**config.mk**
```make
export PLATFORM = ihp-sg13g2
export DESIGN_NAME = immediate_table
export DESIGN_NICKNAME = d
export VERILOG_FILES = /design/src/rtl/imm_pkg.sv /design/src/rtl/imm_loader.sv /design/src/rtl/immediate_table.sv
export SDC_FILE = /design/constraint.sdc
export NUM_CORES = 1
export LEC_CHECK = 0
export BUFFER_PORTS_ARGS = -buffer_cell sg13g2_buf_1
export CAP_MARGIN = 40
export CELL_PAD_IN_SITES_DETAIL_PLACEMENT = 0
export CELL_PAD_IN_SITES_GLOBAL_PLACEMENT = 1
export CORE_UTILIZATION = 45
export CTS_BUF_LIST = sg13g2_buf_16
export CTS_CLUSTER_DIAMETER = 60
export CTS_CLUSTER_SIZE = 4
export DETAILED_ROUTE_END_ITERATION = 8
export PLACE_DENSITY_LB_ADDON = 0.1
export SYNTH_ARGS = -nofsm -noshare
export SYNTH_HDL_FRONTEND = slang
export SYNTH_SLANG_ARGS = --single-unit
```
**constraint.sdc**
```tcl
create_clock -name clk -period 2.7 [get_ports clk]
set_input_delay 0 -clock clk [delete_from_list [all_inputs] [get_ports clk]]
set_output_delay 0 -clock clk [all_outputs]
set_load 0.05 [all_outputs]
```
**src/rtl/imm_pkg.sv**
```systemverilog
// imm_pkg: loader state type and reset-default immediates shared by immediate_table
package imm_pkg;
  typedef enum logic {IDLE, LOAD} imm_state_e;
  localparam int IMM_NDEF = 6;
  localparam logic [7:0] IMM_DEF [IMM_NDEF] = '{8'd0, 8'd1, 8'd29, 8'd128, 8'd59, 8'd4};
  function automatic logic [7:0] imm_default(int i);
    imm_default = 8'd0;
    for (int k = 0; k < IMM_NDEF; k++) if (i == k) imm_default = IMM_DEF[k];
  endfunction
endpackage

```
**src/rtl/imm_loader.sv**
```systemverilog
// imm_loader: bulk-load FSM; streams load beats into consecutive table entries
module imm_loader
  import imm_pkg::*;
#(
  parameter int WIDTH = 8,
  parameter int DEPTH = 8
) (
  input  logic                       clk,
  input  logic                       rst_n,
  input  logic                       start_i,
  input  logic                       valid_i,
  input  logic [WIDTH-1:0]           data_i,
  output logic                       ready_o,
  output logic                       done_o,
  output logic                       we_o,
  output logic [$clog2(DEPTH)-1:0]   idx_o,
  output logic [WIDTH-1:0]           data_o
);
  localparam int IW = $clog2(DEPTH);
  localparam logic [IW-1:0] LAST = IW'(DEPTH - 1);
  imm_state_e state_q, state_d;
  logic [IW-1:0] ptr_q, ptr_d;
  logic done_q, done_d;
  logic hs, last;
  always_ff @(posedge clk or negedge rst_n)
    if (!rst_n) begin
      state_q <= IDLE;
      ptr_q   <= '0;
      done_q  <= 1'b0;
    end else begin
      state_q <= state_d;
      ptr_q   <= ptr_d;
      done_q  <= done_d;
    end
  assign hs   = (state_q == LOAD) && valid_i;
  assign last = ptr_q == LAST;
  always_comb begin
    state_d = state_q;
    ptr_d   = ptr_q;
    done_d  = 1'b0;
    if (state_q == IDLE) begin
      state_d = start_i ? LOAD : IDLE;
      ptr_d   = start_i ? '0 : ptr_q;
    end else if (hs) begin
      state_d = last ? IDLE : LOAD;
      ptr_d   = last ? '0 : ptr_q + 1'b1;
      done_d  = last;
    end
  end
  assign ready_o = state_q == LOAD;
  assign done_o  = done_q;
  assign we_o    = hs;
  assign idx_o   = ptr_q;
  assign data_o  = data_i;
endmodule

```
**src/rtl/immediate_table.sv**
```systemverilog
// immediate_table: register-file immediate table with write-first reads and bulk reload.
// Optional IMM_TABLE_PARITY_EN adds per-entry even parity, rd_perr and inject_perr.
module immediate_table
  import imm_pkg::*;
#(
  parameter int WIDTH = 8,
  parameter int DEPTH = 8
) (
  input  logic                     clk,
  input  logic                     rst_n,
  input  logic                     rd_req,
  input  logic [$clog2(DEPTH)-1:0] rd_idx,
  output logic [WIDTH-1:0]         rd_data,
  output logic                     rd_valid,
  output logic                     rd_err,
  input  logic                     wr_en,
  input  logic [$clog2(DEPTH)-1:0] wr_idx,
  input  logic [WIDTH-1:0]         wr_data,
  input  logic                     load_start,
  input  logic                     load_valid,
  input  logic [WIDTH-1:0]         load_data,
  output logic                     load_ready,
  output logic                     load_done
`ifdef IMM_TABLE_PARITY_EN
  ,
  input  logic                     inject_perr,
  output logic                     rd_perr
`endif
);
  localparam int IW = $clog2(DEPTH);
  logic [WIDTH-1:0] mem_q [DEPTH];
  logic loading, ld_we, we, rd_ok, byp;
  logic [IW-1:0] ld_idx, w_idx;
  logic [WIDTH-1:0] ld_data, w_data, rd_word;
  logic [WIDTH-1:0] rd_data_q;
  logic rd_valid_q, rd_err_q;
  imm_loader #(.WIDTH(WIDTH), .DEPTH(DEPTH)) u_loader (
    .clk     (clk),
    .rst_n   (rst_n),
    .start_i (load_start),
    .valid_i (load_valid),
    .data_i  (load_data),
    .ready_o (loading),
    .done_o  (load_done),
    .we_o    (ld_we),
    .idx_o   (ld_idx),
    .data_o  (ld_data)
  );
  // The loader owns the write port for the whole LOAD state
  assign we      = loading ? ld_we : wr_en && (int'(wr_idx) < DEPTH);
  assign w_idx   = loading ? ld_idx : wr_idx;
  assign w_data  = loading ? ld_data : wr_data;
  assign rd_ok   = int'(rd_idx) < DEPTH;
  assign byp     = we && (w_idx == rd_idx);
  assign rd_word = byp ? w_data : mem_q[rd_idx];
  always_ff @(posedge clk or negedge rst_n)
    if (!rst_n) begin
      for (int e = 0; e < DEPTH; e++) mem_q[e] <= WIDTH'(imm_default(e));
    end else if (we) begin
      mem_q[w_idx] <= w_data;
    end
  always_ff @(posedge clk or negedge rst_n)
    if (!rst_n) begin
      rd_valid_q <= 1'b0;
      rd_err_q   <= 1'b0;
      rd_data_q  <= '0;
    end else begin
      rd_valid_q <= rd_req;
      rd_err_q   <= rd_req && !rd_ok;
      if (rd_req) rd_data_q <= rd_ok ? rd_word : '0;
    end
  assign rd_data    = rd_data_q;
  assign rd_valid   = rd_valid_q;
  assign rd_err     = rd_err_q;
  assign load_ready = loading;
`ifdef IMM_TABLE_PARITY_EN
  logic par_q [DEPTH];
  logic w_par, rd_par, rd_perr_q;
  assign w_par  = (^w_data) ^ inject_perr;
  assign rd_par = byp ? w_par : par_q[rd_idx];
  always_ff @(posedge clk or negedge rst_n)
    if (!rst_n) begin
      for (int e = 0; e < DEPTH; e++) par_q[e] <= ^(WIDTH'(imm_default(e)));
      rd_perr_q <= 1'b0;
    end else begin
      if (we) par_q[w_idx] <= w_par;
      rd_perr_q <= rd_req && rd_ok && ((^rd_word) != rd_par);
    end
  assign rd_perr = rd_perr_q;
`endif
endmodule

```
==> tab_implementation.tex, run 1 <==
\begin{tabular}{lr}
\hline
Metric & Value \\
\hline
\multicolumn{2}{l}{\textbf{Run status}} \\
Run status & finished, violations left \\
Failing checks & fanout limit \\
\multicolumn{2}{l}{\textbf{Synth}} \\
Syn Area/Cell & 21.0 um2 \\
Distinct cell type count after synthesis & 27 \\
Combinational family with the most area after synthesis & multiplexers \\
Area share of xor/xnor cells in the synthesized design & 1.50\% \\
Proportion of synthesized area in mux cells & 18.7\% \\
Cell area after synthesis & 6790 um2 \\
Register area share after synthesis & 56.3\% \\
Count of state elements after synthesis & 78 \\
Compound-Gate Fraction of Synth Area & 9.50\% \\
Count of synthesis-stage warnings from yosys & 1 \\
Synthesized netlist net count & 352 \\
Flip-flop cell with the highest count after synthesis & sg13g2\_dfrbpq\_1 \\
Simple-gate share of the synthesized area & 9.16\% \\
Number of standard cells after synthesis & 324 \\
\multicolumn{2}{l}{\textbf{Timing}} \\
Clock skew & 6.42 ps \\
Pins over their fanout limit & 1 \\
Unrepaired setup endpoints after global routing & no \\
Normalized max-slew margin & 79.1\% \\
Min Tclk post-route & 1600 ps \\
Final-report setup violation count & 0 \\
Timing-limited maximum frequency & 625 MHz \\
Worst Max-Slew Pin Slew & 523 ps \\
Final Max Tran Viols & 0 \\
Hold Vio Cnt, Final & 0 \\
Tcrit/Tclk final & 59.3\% \\
Total negative setup slack & 0 ps \\
\multicolumn{2}{l}{\textbf{Floorplan}} \\
Number of cell rows & 32 \\
Initial core utilization & 45.9\% \\
Core region area & 14800 um2 \\
Die Outline Area & 24900 um2 \\
Number of tap cells added at floorplan & 0 \\
Die Span Y & 158 um \\
Die boundary width & 158 um \\
Number of top-level pins & 40 \\
\multicolumn{2}{l}{\textbf{Routing}} \\
Metal2 Wirelength & 7020 um \\
Post-DR wirelength/cell & 32.8 um \\
DRC marker count from the first detailed-route iteration & 85 \\
Metal4 wire length & 51 um \\
Via-to-Cell Ratio & 6.53 \\
Iteration count of the initial detailed-routing pass & 4 \\
Metal3 layer wire length in the routed design & 5900 um \\
DRC violation count after routing & 0 \\
Post-Route WL & 13000 um \\
Number of nets with antenna violations after routing & 0 \\
Via total after detailed routing & 2584 \\
\multicolumn{2}{l}{\textbf{Worst setup path}} \\
Largest driver fanout on the critical path & 8 \\
Buffers plus inverters on the worst setup path & 3 \\
Cell with the biggest individual delay on the critical path & sg13g2\_nand3\_1 \\
Highest cell delay on the worst timing path & 400 ps \\
Critical Path Sink Type & register \\
CP delay by family, top & buffers and inverters \\
Required time worst endpoint & 2780 ps \\
Startpoint type of the worst setup path & register \\
WS Path Type & register to register \\
Arrival time of the worst setup path & 1680 ps \\
Most common cell type on the critical path & sg13g2\_buf\_1 \\
Cell-by-cell trace of the critical path & buf\_1, mux2\_2, inv\_1, nand3\_1, buf\_1, nand2\_1, o21ai\_1 \\
\multicolumn{2}{l}{\textbf{Global route}} \\
Largest net degree at the start of global routing & 17 \\
Vias in the first global route & 2860 \\
Leftover overflow at the end of global routing & 0 \\
Antenna violations before repair & 0 \\
First-pass GRT wire length & 20100 um \\
Total track usage & 7.45\% \\
\multicolumn{2}{l}{\textbf{Placement}} \\
Count of input and output buffers & 38 \\
HPWL reported at the end of detailed placement & 9610 um \\
Final RePlAce weighted congestion & 0.482 \\
Placed cell count & 375 \\
\multicolumn{2}{l}{\textbf{Cells and area}} \\
Fraction of final layout cells sized beyond drive strength 1 & 6.57\% \\
Net count of the finished layout & 424 \\
Highest-count cells in the layout ignoring fill and taps & sg13g2\_dfrbpq\_1, sg13g2\_buf\_1, sg13g2\_mux2\_1 \\
Total of fill cells in the finished design & 792 \\
Number of antenna cells inserted & 0 \\
Most common cell after layout, fill and taps aside & sg13g2\_dfrbpq\_1 \\
Number of cells in the finished layout apart from fillers & 396 \\
Relative area change from synthesis to final layout & 16.6\% \\
\multicolumn{2}{l}{\textbf{CTS}} \\
Insertion delay to the later sink of the worst-skew pair & 210 ps \\
Resize count post-CTS & 0 \\
Number of buffers between clock root and the deepest sink & 2 \\
Number of H-tree levels & 4 \\
Root Driver & sg13g2\_buf\_16 \\
Clk pin slew, worst setup/hold paths & 20 ps \\
Sinks on the clock net & 78 \\
Clock tree from TritonCTS & done \\
TritonCTS buffer count & 17 \\
\multicolumn{2}{l}{\textbf{Power}} \\
Worst supply voltage drop on vdd & 7.97 mV \\
Leakage power figure & 485 nW \\
Pwr per Cell Area & 609 nW/um2 \\
\multicolumn{2}{l}{\textbf{Min path}} \\
Min-delay worst type & input port to register \\
\multicolumn{2}{l}{\textbf{Run}} \\
Max-capacitance violation count & 0 \\
\hline
\end{tabular}
==> worst reg2reg max path, stage by stage, from the launching register on <==
cell	delay (ps)
sg13g2_dfrbpq_1	230
sg13g2_buf_1	170
sg13g2_mux2_2	240
sg13g2_inv_1	70
sg13g2_nand3_1	400
sg13g2_buf_1	240
sg13g2_nand2_1	70
sg13g2_o21ai_1	50
==> through the flow <==
stage / utilization (%) / hold slack, ps / cell area [um2] / setup slack [ps] / power, mW
2_1_floorplan: - / 32.2 / 6790 / 1390 / 3.27
3_3_place_gp: 48.0 / 162 / 7110 / 1170 / 3.53
3_5_place_dp: 48.0 / 153 / 7110 / 1110 / 3.55
4_1_cts: 53.5 / 34.6 / 7920 / 1100 / 4.85
5_1_grt: 53.5 / 43.8 / 7920 / 957 / 5.04
6_report: 53.5 / 42.1 / 7920 / 1100 / 4.82
==> sequential cells by signal (all words and copies together) (netlist names) <==
| register | count |
|---|---|
| mem_q | 64 |
| u_loader.ready_o | 1 |
| rd_valid | 1 |
| u_loader.idx_o | 3 |
| u_loader.done_o | 1 |
| rd_data | 8 |
==> layout make-up <==
type / count / area (um2) / share of cell area [%]
flip-flops and latches: 78 / 3820 / 48.2
repair buffers: 72 / 541 / 6.83
clock buffers: 17 / 771 / 9.74
multi-input cells: 202 / 2640 / 33.3
inverters: 24 / 131 / 1.65
tie cells: 1 / 7.26 / 0.0916
clock inverters: 2 / 10.9 / 0.137
==> cells by family after synthesis <==
family	after synthesis
compound gates	69
xor+xnor	7
buf+inv	43
flops	78
mux	52
other cells	1
simple gates	74
==> report_power, final <==
group,internal (mW),switching (mW)
logic,0.481,0.566
registers,2.31,0.186
clock network,0.909,0.375
==> path summary, 6_finish.rpt <==
check | from | endpoint | slack, ps | cells after the start
max | u_loader.ready_o$_DFF_PN0_ | mem_q[20]$_DFFE_PN0P_ | 1100 | 7
min | load_data[7] | mem_q[39]$_DFFE_PN1P_ | 40 | 3
max reg2reg | u_loader.ready_o$_DFF_PN0_ | mem_q[20]$_DFFE_PN0P_ | 1100 | 7
min reg2reg | mem_q[59]$_DFFE_PN0P_ | mem_q[59]$_DFFE_PN0P_ | 280 | 2
max in group asynchronous | rst_n | mem_q[63]$_DFFE_PN0P_ | 2050 | 3
min in group asynchronous | rst_n | mem_q[12]$_DFFE_PN0P_ | 50 | 1
==> per-layer routing <==
metal	track usage, %	share of wire (%)	up-vias
Metal1	-	-	1349
Metal2	18.2	54	1224
Metal3	12.2	45	11
Metal4	0	0.39	0
Metal5	0	0	-
==> cell usage after synthesis (3+ instances only) <==
| cell type | n | share of area, % |
|---|---|---|
| sg13g2_dfrbpq_1 | 78 | 56 |
| sg13g2_mux2_1 | 33 | 8.8 |
| sg13g2_o21ai_1 | 32 | 4.3 |
| sg13g2_nand2_1 | 29 | 3.1 |
| sg13g2_a21oi_1 | 26 | 3.5 |
| sg13g2_inv_1 | 24 | 1.9 |
| sg13g2_nor2_1 | 22 | 2.4 |
| sg13g2_mux4_1 | 16 | 9.0 |
| sg13g2_a22oi_1 | 11 | 1.8 |
| sg13g2_buf_1 | 9 | 0.96 |
| sg13g2_nor2b_1 | 8 | 1.1 |
| sg13g2_buf_2 | 6 | 0.80 |
| sg13g2_nand3_1 | 5 | 0.67 |
| sg13g2_xnor2_1 | 5 | 1.1 |
| sg13g2_mux2_2 | 3 | 0.88 |
==> timing repair <==
| item | CTS | global route |
|---|---|---|
| setup buffers | 0 | 0 |
| hold endpoints to repair | 2 | 0 |
| hold buffers | 2 | 0 |
Power figures use the tool's default switching activity.
==> run 2, diff against run 1 <==
--- a/config.mk
+++ b/config.mk
@@ -5,11 +5,12 @@
 export SDC_FILE = /design/constraint.sdc
 export NUM_CORES = 1
 export LEC_CHECK = 0
+export ABC_AREA = 1
 export BUFFER_PORTS_ARGS = -buffer_cell sg13g2_buf_1
 export CAP_MARGIN = 40
 export CELL_PAD_IN_SITES_DETAIL_PLACEMENT = 0
 export CELL_PAD_IN_SITES_GLOBAL_PLACEMENT = 1
-export CORE_UTILIZATION = 45
+export CORE_UTILIZATION = 42
 export CTS_BUF_LIST = sg13g2_buf_16
 export CTS_CLUSTER_DIAMETER = 60
 export CTS_CLUSTER_SIZE = 4
==> constraint.sdc (replaced) <==
create_clock -name clk -period 1.45 [get_ports clk]
set_input_delay 0 -clock clk [delete_from_list [all_inputs] [get_ports clk]]
set_output_delay 0 -clock clk [all_outputs]
set_load 0.05 [all_outputs]
==> tab_implementation.tex, run 2 <==
\begin{tabular}{lr}
\hline
Metric & Value \\
\hline
\multicolumn{2}{l}{\textbf{Run status}} \\
Run status & finished, violations left \\
Failing checks & fanout limit \\
\multicolumn{2}{l}{\textbf{Timing}} \\
Final Max Tran Viols & 0 \\
Normalized max-slew margin & 89.8\% \\
Unrepaired setup endpoints after global routing & no \\
Timing-limited maximum frequency & 777 MHz \\
Hold Vio Cnt, Final & 0 \\
Worst Max-Slew Pin Slew & 255 ps \\
Final-report setup violation count & 0 \\
Tcrit/Tclk final & 88.8\% \\
Min Tclk post-route & 1290 ps \\
Total negative setup slack & 0 ps \\
Pins over their fanout limit & 1 \\
Clock skew & 7.37 ps \\
\multicolumn{2}{l}{\textbf{Placement}} \\
Count of input and output buffers & 38 \\
Total placed instance area & 7840 um2 \\
Placed cell count & 579 \\
HPWL reported at the end of detailed placement & 12200 um \\
Final RePlAce weighted congestion & 0.523 \\
\multicolumn{2}{l}{\textbf{Synth}} \\
Dominant cell type by area after synthesis & sg13g2\_dfrbpq\_1 \\
Count of state elements after synthesis & 78 \\
Register area share after synthesis & 51.9\% \\
Area share of xor/xnor cells in the synthesized design & 0\% \\
Combinational family with the most area after synthesis & simple AND/OR/NAND/NOR gates \\
Flip-flop cell with the highest count after synthesis & sg13g2\_dfrbpq\_1 \\
Count leader, synth & sg13g2\_nand2\_1 \\
List of most frequent post-synthesis cells & sg13g2\_nand2\_1, sg13g2\_dfrbpq\_1, sg13g2\_o21ai\_1 \\
Count of synthesis-stage warnings from yosys & 1 \\
Compound-Gate Fraction of Synth Area & 11.0\% \\
Cell area after synthesis & 7370 um2 \\
Synthesized netlist net count & 531 \\
Simple-gate share of the synthesized area & 31.1\% \\
Proportion of synthesized area in mux cells & 0.246\% \\
Syn Area/Cell & 14.6 um2 \\
Number of standard cells after synthesis & 503 \\
Distinct cell type count after synthesis & 23 \\
Top area cells in the synthesized netlist & sg13g2\_dfrbpq\_1, sg13g2\_nand2\_1, sg13g2\_o21ai\_1 \\
Top cell type's share of synthesized area & 51.9\% \\
\multicolumn{2}{l}{\textbf{Worst setup path}} \\
Number of cells traversed by the worst register-to-register path & 6 \\
Cell with the biggest individual delay on the critical path & sg13g2\_nand2b\_1 \\
Highest cell delay on the worst timing path & 250 ps \\
Reg2reg end & mem\_q[11]\$\_DFFE\_PN0P\_ \\
Buffers plus inverters on the worst setup path & 3 \\
Cell-by-cell trace of the critical path & buf\_1, buf\_1, nor2\_1, nand2b\_1, buf\_1, o21ai\_1 \\
Largest driver fanout on the critical path & 8 \\
Critical Path Sink Type & register \\
Startpoint type of the worst setup path & register \\
Launch instance of the worst register-to-register path & u\_loader.ready\_o\$\_DFF\_PN0\_ \\
CP delay by family, top & buffers and inverters \\
Most common cell type on the critical path & sg13g2\_buf\_1 \\
Arrival time of the worst setup path & 1360 ps \\
WS Path Type & register to register \\
R2R setup slack & 160 ps \\
Required time worst endpoint & 1520 ps \\
\multicolumn{2}{l}{\textbf{Floorplan}} \\
Die Outline Area & 28000 um2 \\
Number of top-level pins & 40 \\
Initial core utilization & 43.4\% \\
Die boundary width & 167 um \\
Core region area & 17000 um2 \\
Number of cell rows & 34 \\
Die Span Y & 167 um \\
Number of tap cells added at floorplan & 0 \\
\multicolumn{2}{l}{\textbf{CTS}} \\
Root Driver & sg13g2\_buf\_16 \\
Insertion delay to the later sink of the worst-skew pair & 210 ps \\
Number of buffers between clock root and the deepest sink & 2 \\
Clk pin slew, worst setup/hold paths & 20 ps \\
TritonCTS buffer count & 17 \\
Clock tree from TritonCTS & done \\
Number of H-tree levels & 4 \\
Sinks on the clock net & 78 \\
\multicolumn{2}{l}{\textbf{Cells and area}} \\
Largest register by flop count & mem\_q \\
Fraction of final layout cells sized beyond drive strength 1 & 9.00\% \\
Most common cell after layout, fill and taps aside & sg13g2\_nand2\_1 \\
Number of antenna cells inserted & 0 \\
Finished Cell Area & 8670 um2 \\
Number of cells in the finished layout apart from fillers & 600 \\
Max FFs per register & 64 \\
Net count of the finished layout & 628 \\
Relative area change from synthesis to final layout & 17.7\% \\
Highest-count cells in the layout ignoring fill and taps & sg13g2\_nand2\_1, sg13g2\_buf\_1, sg13g2\_dfrbpq\_1 \\
\multicolumn{2}{l}{\textbf{Global route}} \\
Total track usage & 8.09\% \\
Antenna violations before repair & 0 \\
First-pass GRT wire length & 25000 um \\
Leftover overflow at the end of global routing & 0 \\
Largest net degree at the start of global routing & 17 \\
Vias in the first global route & 3849 \\
\multicolumn{2}{l}{\textbf{Routing}} \\
Metal3 layer wire length in the routed design & 7980 um \\
Number of nets with antenna violations after routing & 0 \\
Iteration count of the initial detailed-routing pass & 4 \\
Post-Route WL & 16000 um \\
DRC violation count after routing & 0 \\
Via total after detailed routing & 3599 \\
Metal2 Wirelength & 7420 um \\
Via-to-Cell Ratio & 6.00 \\
DRC marker count from the first detailed-route iteration & 152 \\
Post-DR wirelength/cell & 26.6 um \\
Metal4 wire length & 587 um \\
\multicolumn{2}{l}{\textbf{Power}} \\
Internal power & 6.61 mW \\
Part of the power in combinational logic & 23.5\% \\
Worst supply voltage drop on vdd & 24.3 mV \\
Final Power & 9.02 mW \\
Switching Fraction & 26.7\% \\
Switching power & 2.40 mW \\
Sequential share of power & 49.8\% \\
Proportion of power drawn by the clock network & 26.7\% \\
Leakage power figure & 563 nW \\
Pwr per Cell Area & 1040 nW/um2 \\
\multicolumn{2}{l}{\textbf{Min path}} \\
Hold wc startpoint & load\_valid \\
Terminating pin of the worst hold path & u\_loader.idx\_o[1]\$\_DFFE\_PN0P\_ \\
Min-delay worst type & input port to register \\
Min-Delay Path Depth & 5 \\
\multicolumn{2}{l}{\textbf{Run}} \\
Max-capacitance violation count & 0 \\
\hline
\end{tabular}
-- run 2: cell count changes in the layout (fill, tap and decap cells not counted), sizes merged, moves of 16 or more --
cell,change
nand2,+172
nand2b,+22
nand3,+34
buf,+33
mux2,-35
o21ai,+39
mux4,-16
-- run 2: power groups by stage --
stage,Sequential (mW),Clock (mW),Combinational (mW)
detailed placement,4.51,0,2.10
global route,4.56,2.53,2.40
floorplan,4.55,0,1.44
global placement,4.50,0,2.07
CTS,4.49,2.44,2.12
finish,4.49,2.41,2.11
-- run 2: cell type report --
type,instances,area (um2)
Fill cell,1023,8290
Sequential cell,78,3820
Multi-Input combinational cell,378,3130
Timing Repair Buffer,105,815
Clock buffer,17,771
Inverter,19,118
Clock inverter,2,10.9
Tie cell,1,7.26
-- run 2: cells by family after synthesis --
family,after synthesis
simple gates,288
buf+inv,46
flops,78
other cells,1
mux,1
compound gates,89
-- run 2: worst min-delay path: stages --
cell and delay [ps]:
sg13g2_buf_1 70, sg13g2_nand2_2 50, sg13g2_nor2_1 40, sg13g2_o21ai_1 40, sg13g2_o21ai_1 40
-- run 2: layer usage --
metal | track usage (%) | share of wire, %
Metal4 | 0.0813 | 3.7
Metal5 | 0 | 0
Metal2 | 18.8 | 46
Metal3 | 13.9 | 50
-- run 2: through the flow --
step	setup slack, ps	hold slack [ps]	util, %
global route	38.9	87.8	51.1
finish	163	72.8	51.1
global placement	67.4	113	46.2
floorplan	207	32.2	-
CTS	46.6	62.8	51.0
detailed placement	55.1	122	46.2
-- run 2: worst max path at each step --
stage	from	to	slack [ps]	cells past startpoint
global route	u_loader.ready_o$_DFF_PN0_	mem_q[11]$_DFFE_PN0P_	40	6
detailed placement	u_loader.ready_o$_DFF_PN0_	mem_q[10]$_DFFE_PN0P_	60	6
floorplan	u_loader.ready_o$_DFF_PN0_	mem_q[59]$_DFFE_PN0P_	210	8
global placement	u_loader.ready_o$_DFF_PN0_	mem_q[10]$_DFFE_PN0P_	70	6
CTS	u_loader.ready_o$_DFF_PN0_	mem_q[10]$_DFFE_PN0P_	50	6
finish	u_loader.ready_o$_DFF_PN0_	mem_q[11]$_DFFE_PN0P_	160	6
-- run 2: what timing repair did --
item / CTS / global route
endpoints found under the hold margin: 2 / 0
setup buffers: 0 / 0
hold buffers: 2 / 0
resized for setup: 0 / 3
setup endpoints to repair: 0 / 20
==> run 3, diff against run 2 <==
--- a/config.mk
+++ b/config.mk
@@ -18,4 +18,5 @@
 export PLACE_DENSITY_LB_ADDON = 0.1
 export SYNTH_ARGS = -nofsm -noshare
 export SYNTH_HDL_FRONTEND = slang
+export SYNTH_HIERARCHICAL = 1
 export SYNTH_SLANG_ARGS = --single-unit
==> tab_implementation.tex, run 3 <==
\begin{tabular}{lr}
\hline
Metric & Value \\
\hline
\multicolumn{2}{l}{\textbf{Run status}} \\
Run status & finished, violations left \\
Failing checks & fanout limit \\
\multicolumn{2}{l}{\textbf{Synth}} \\
Count of synthesis-stage warnings from yosys & 4 \\
Top cell type's share of synthesized area & 51.2\% \\
Synthesized netlist net count & 542 \\
List of most frequent post-synthesis cells & sg13g2\_nand2\_1, sg13g2\_dfrbpq\_1, sg13g2\_o21ai\_1 \\
Dominant cell type by area after synthesis & sg13g2\_dfrbpq\_1 \\
Top area cells in the synthesized netlist & sg13g2\_dfrbpq\_1, sg13g2\_nand2\_1, sg13g2\_o21ai\_1 \\
Distinct cell type count after synthesis & 21 \\
Number of standard cells after synthesis & 514 \\
Cell area after synthesis & 7470 um2 \\
Syn Area/Cell & 14.5 um2 \\
Count of state elements after synthesis & 78 \\
Register area share after synthesis & 51.2\% \\
Count leader, synth & sg13g2\_nand2\_1 \\
Flip-flop cell with the highest count after synthesis & sg13g2\_dfrbpq\_1 \\
\multicolumn{2}{l}{\textbf{Timing}} \\
Normalized max-slew margin & 87.8\% \\
Clock skew & 14.6 ps \\
Final Max Tran Viols & 0 \\
Timing-limited maximum frequency & 787 MHz \\
Hold Vio Cnt, Final & 0 \\
Total negative setup slack & 0 ps \\
Final-report setup violation count & 0 \\
Worst Max-Slew Pin Slew & 307 ps \\
Tcrit/Tclk final & 87.7\% \\
Min Tclk post-route & 1270 ps \\
Final setup slack of the worst path & 179 ps \\
Unrepaired setup endpoints after global routing & no \\
Pins over their fanout limit & 1 \\
\multicolumn{2}{l}{\textbf{Floorplan}} \\
Number of cell rows & 34 \\
Die boundary width & 168 um \\
Number of top-level pins & 40 \\
Initial core utilization & 43.7\% \\
Number of tap cells added at floorplan & 0 \\
Die Outline Area & 28300 um2 \\
Core region area & 17100 um2 \\
Die Span Y & 168 um \\
\multicolumn{2}{l}{\textbf{CTS}} \\
Number of buffers between clock root and the deepest sink & 2 \\
Clk pin slew, worst setup/hold paths & 20 ps \\
Root Driver & sg13g2\_buf\_16 \\
Number of H-tree levels & 4 \\
Post-CTS Repair Setup Buffers & 0 \\
Sinks on the clock net & 78 \\
TritonCTS buffer count & 17 \\
Clock tree from TritonCTS & done \\
Insertion delay to the later sink of the worst-skew pair & 220 ps \\
\multicolumn{2}{l}{\textbf{Power}} \\
Final Power & 8.96 mW \\
Leakage power figure & 572 nW \\
Sequential share of power & 49.6\% \\
Proportion of power drawn by the clock network & 26.7\% \\
Switching power & 2.35 mW \\
Internal power & 6.61 mW \\
Part of the power in combinational logic & 23.7\% \\
Switching Fraction & 26.2\% \\
Pwr per Cell Area & 1030 nW/um2 \\
Worst supply voltage drop on vdd & 28.4 mV \\
\multicolumn{2}{l}{\textbf{Cells and area}} \\
Finished Core Util & 51.0\% \\
Most common cell after layout, fill and taps aside & sg13g2\_nand2\_1 \\
Number of cells in the finished layout apart from fillers & 601 \\
Largest register by flop count & mem\_q \\
Total of fill cells in the finished design & 1020 \\
Storage element area & 3820 um2 \\
Highest-count cells in the layout ignoring fill and taps & sg13g2\_nand2\_1, sg13g2\_buf\_1, sg13g2\_dfrbpq\_1 \\
Number of antenna cells inserted & 0 \\
Relative area change from synthesis to final layout & 16.6\% \\
Max FFs per register & 64 \\
Area of the multi-input gates & 3120 um2 \\
Net count of the finished layout & 629 \\
Fraction of final layout cells sized beyond drive strength 1 & 10.1\% \\
\multicolumn{2}{l}{\textbf{Global route}} \\
Antenna violations before repair & 0 \\
Leftover overflow at the end of global routing & 0 \\
First-pass GRT wire length & 23900 um \\
Total track usage & 7.51\% \\
Vias in the first global route & 3618 \\
Largest net degree at the start of global routing & 17 \\
\multicolumn{2}{l}{\textbf{Worst setup path}} \\
Largest driver fanout on the critical path & 5 \\
Startpoint type of the worst setup path & register \\
Arrival time of the worst setup path & 1370 ps \\
WS Path Type & register to register \\
Required time worst endpoint & 1550 ps \\
Critical Path Sink Type & register \\
\multicolumn{2}{l}{\textbf{Routing}} \\
Iteration count of the initial detailed-routing pass & 4 \\
Via total after detailed routing & 3492 \\
Post-DR wirelength/cell & 24.7 um \\
Post-Route WL & 14900 um \\
Via-to-Cell Ratio & 5.81 \\
Number of nets with antenna violations after routing & 0 \\
DRC violation count after routing & 0 \\
DRC marker count from the first detailed-route iteration & 190 \\
\multicolumn{2}{l}{\textbf{Run}} \\
Max-capacitance violation count & 0 \\
\multicolumn{2}{l}{\textbf{Min path}} \\
Min-delay worst type & input port to register \\
\multicolumn{2}{l}{\textbf{Placement}} \\
Final RePlAce weighted congestion & 0.508 \\
Setup slack at placement & 175 ps \\
Count of input and output buffers & 38 \\
Placed cell count & 580 \\
HPWL reported at the end of detailed placement & 11400 um \\
\hline
\end{tabular}
[run 3: changes by cell type in the layout (fill, tap and decap cells not counted), moves of 2 or more]
| cell | before | now |
|---|---|---|
| sg13g2_a21oi_1 | 18 | 15 |
| sg13g2_nand2b_2 | 2 | 0 |
| sg13g2_a21oi_2 | 0 | 2 |
| sg13g2_nand3_1 | 39 | 42 |
| sg13g2_inv_2 | 1 | 4 |
| sg13g2_nor3_1 | 2 | 0 |
| sg13g2_o21ai_1 | 71 | 66 |
| sg13g2_buf_8 | 0 | 3 |
| sg13g2_nand2_2 | 15 | 21 |
| sg13g2_nand2_1 | 186 | 191 |
| sg13g2_buf_2 | 11 | 7 |
| sg13g2_nor2_1 | 16 | 14 |
| sg13g2_inv_1 | 19 | 17 |
[run 3: path summary, 6_finish.rpt]
kind / start / to / slack [ps] / depth (start not counted)
min in group asynchronous: rst_n / mem_q[42]$_DFFE_PN1P_ / 170 / 1
max in group asynchronous: rst_n / mem_q[7]$_DFFE_PN0P_ / 860 / 3
worst max-delay path: u_loader/ready_o$_DFF_PN0_ / rd_data[0]$_DFFE_PN0P_ / 180 / 11
worst min register to register: mem_q[11]$_DFFE_PN0P_ / mem_q[11]$_DFFE_PN0P_ / 290 / 2
worst min-delay path: load_valid / u_loader/done_o$_DFF_PN0_ / 50 / 5
worst max register to register: u_loader/ready_o$_DFF_PN0_ / rd_data[0]$_DFFE_PN0P_ / 180 / 11
[run 3: power groups by stage]
stage / Sequential, mW / Combinational, mW / Clock, mW
3_3_place_gp: 4.46 / 2.08 / 0
5_1_grt: 4.52 / 2.41 / 2.53
6_report: 4.45 / 2.12 / 2.39
2_1_floorplan: 4.55 / 1.46 / 0
4_1_cts: 4.45 / 2.14 / 2.43
3_5_place_dp: 4.47 / 2.12 / 0
[run 3: layout make-up]
| type | count | area share (%) |
|---|---|---|
| multi-input combinational | 378 | 35.8 |
| timing repair buffer | 104 | 9.67 |
| sequential | 78 | 43.9 |
| tie | 1 | 0.0833 |
| clock inverter | 2 | 0.125 |
| clock buffer | 17 | 8.85 |
| inverter | 21 | 1.60 |
[run 3: timing repair]
item,4_1_cts,5_1_grt
hold buffers,2,0
resized for setup,0,0
hold endpoints to repair,2,0
[run 3: through the flow]
step | area [um2] | hold WS [ps]
2_1_floorplan | 7470 | 32.2
3_3_place_gp | 7890 | 106
3_5_place_dp | 7890 | 106
4_1_cts | 8710 | 39.5
5_1_grt | 8710 | 42.6
6_report | 8710 | 54.8
[run 3: layer usage]
| metal | up-vias | wire length (um) | global-route usage, % |
|---|---|---|---|
| Metal5 | - | 0 | 0 |
| Metal2 | 1587 | 8070 | 19.1 |
| Metal4 | 0 | 165 | 0 |
| Metal1 | 1868 | - | - |
| Metal3 | 37 | 6630 | 11.8 |
[run 3: cell families (layout without fill, tap and decap cells)]
logic type / Yosys count / in the layout / share of synthesized area [%]
AOI/OAI and AO/OA: 83 / 83 / 10.2
buffers and inverters: 57 / 144 / 7.00
and+or+nand+nor: 295 / 295 / 31.5
other: 1 / 1 / 0.0972
DFF: 78 / 78 / 51.2
[run 3: critical path, stage by stage (launching register included)]
cell and delay (ps):
sg13g2_dfrbpq_1 210, sg13g2_buf_2 150, sg13g2_inv_8 40, sg13g2_nand2_2 40
sg13g2_nand2_2 60, sg13g2_nand2_1 40, sg13g2_nand2_1 50, sg13g2_nor2b_1 190
sg13g2_buf_1 160, sg13g2_nand3_1 110, sg13g2_nand3_1 60, sg13g2_nand2_1 50
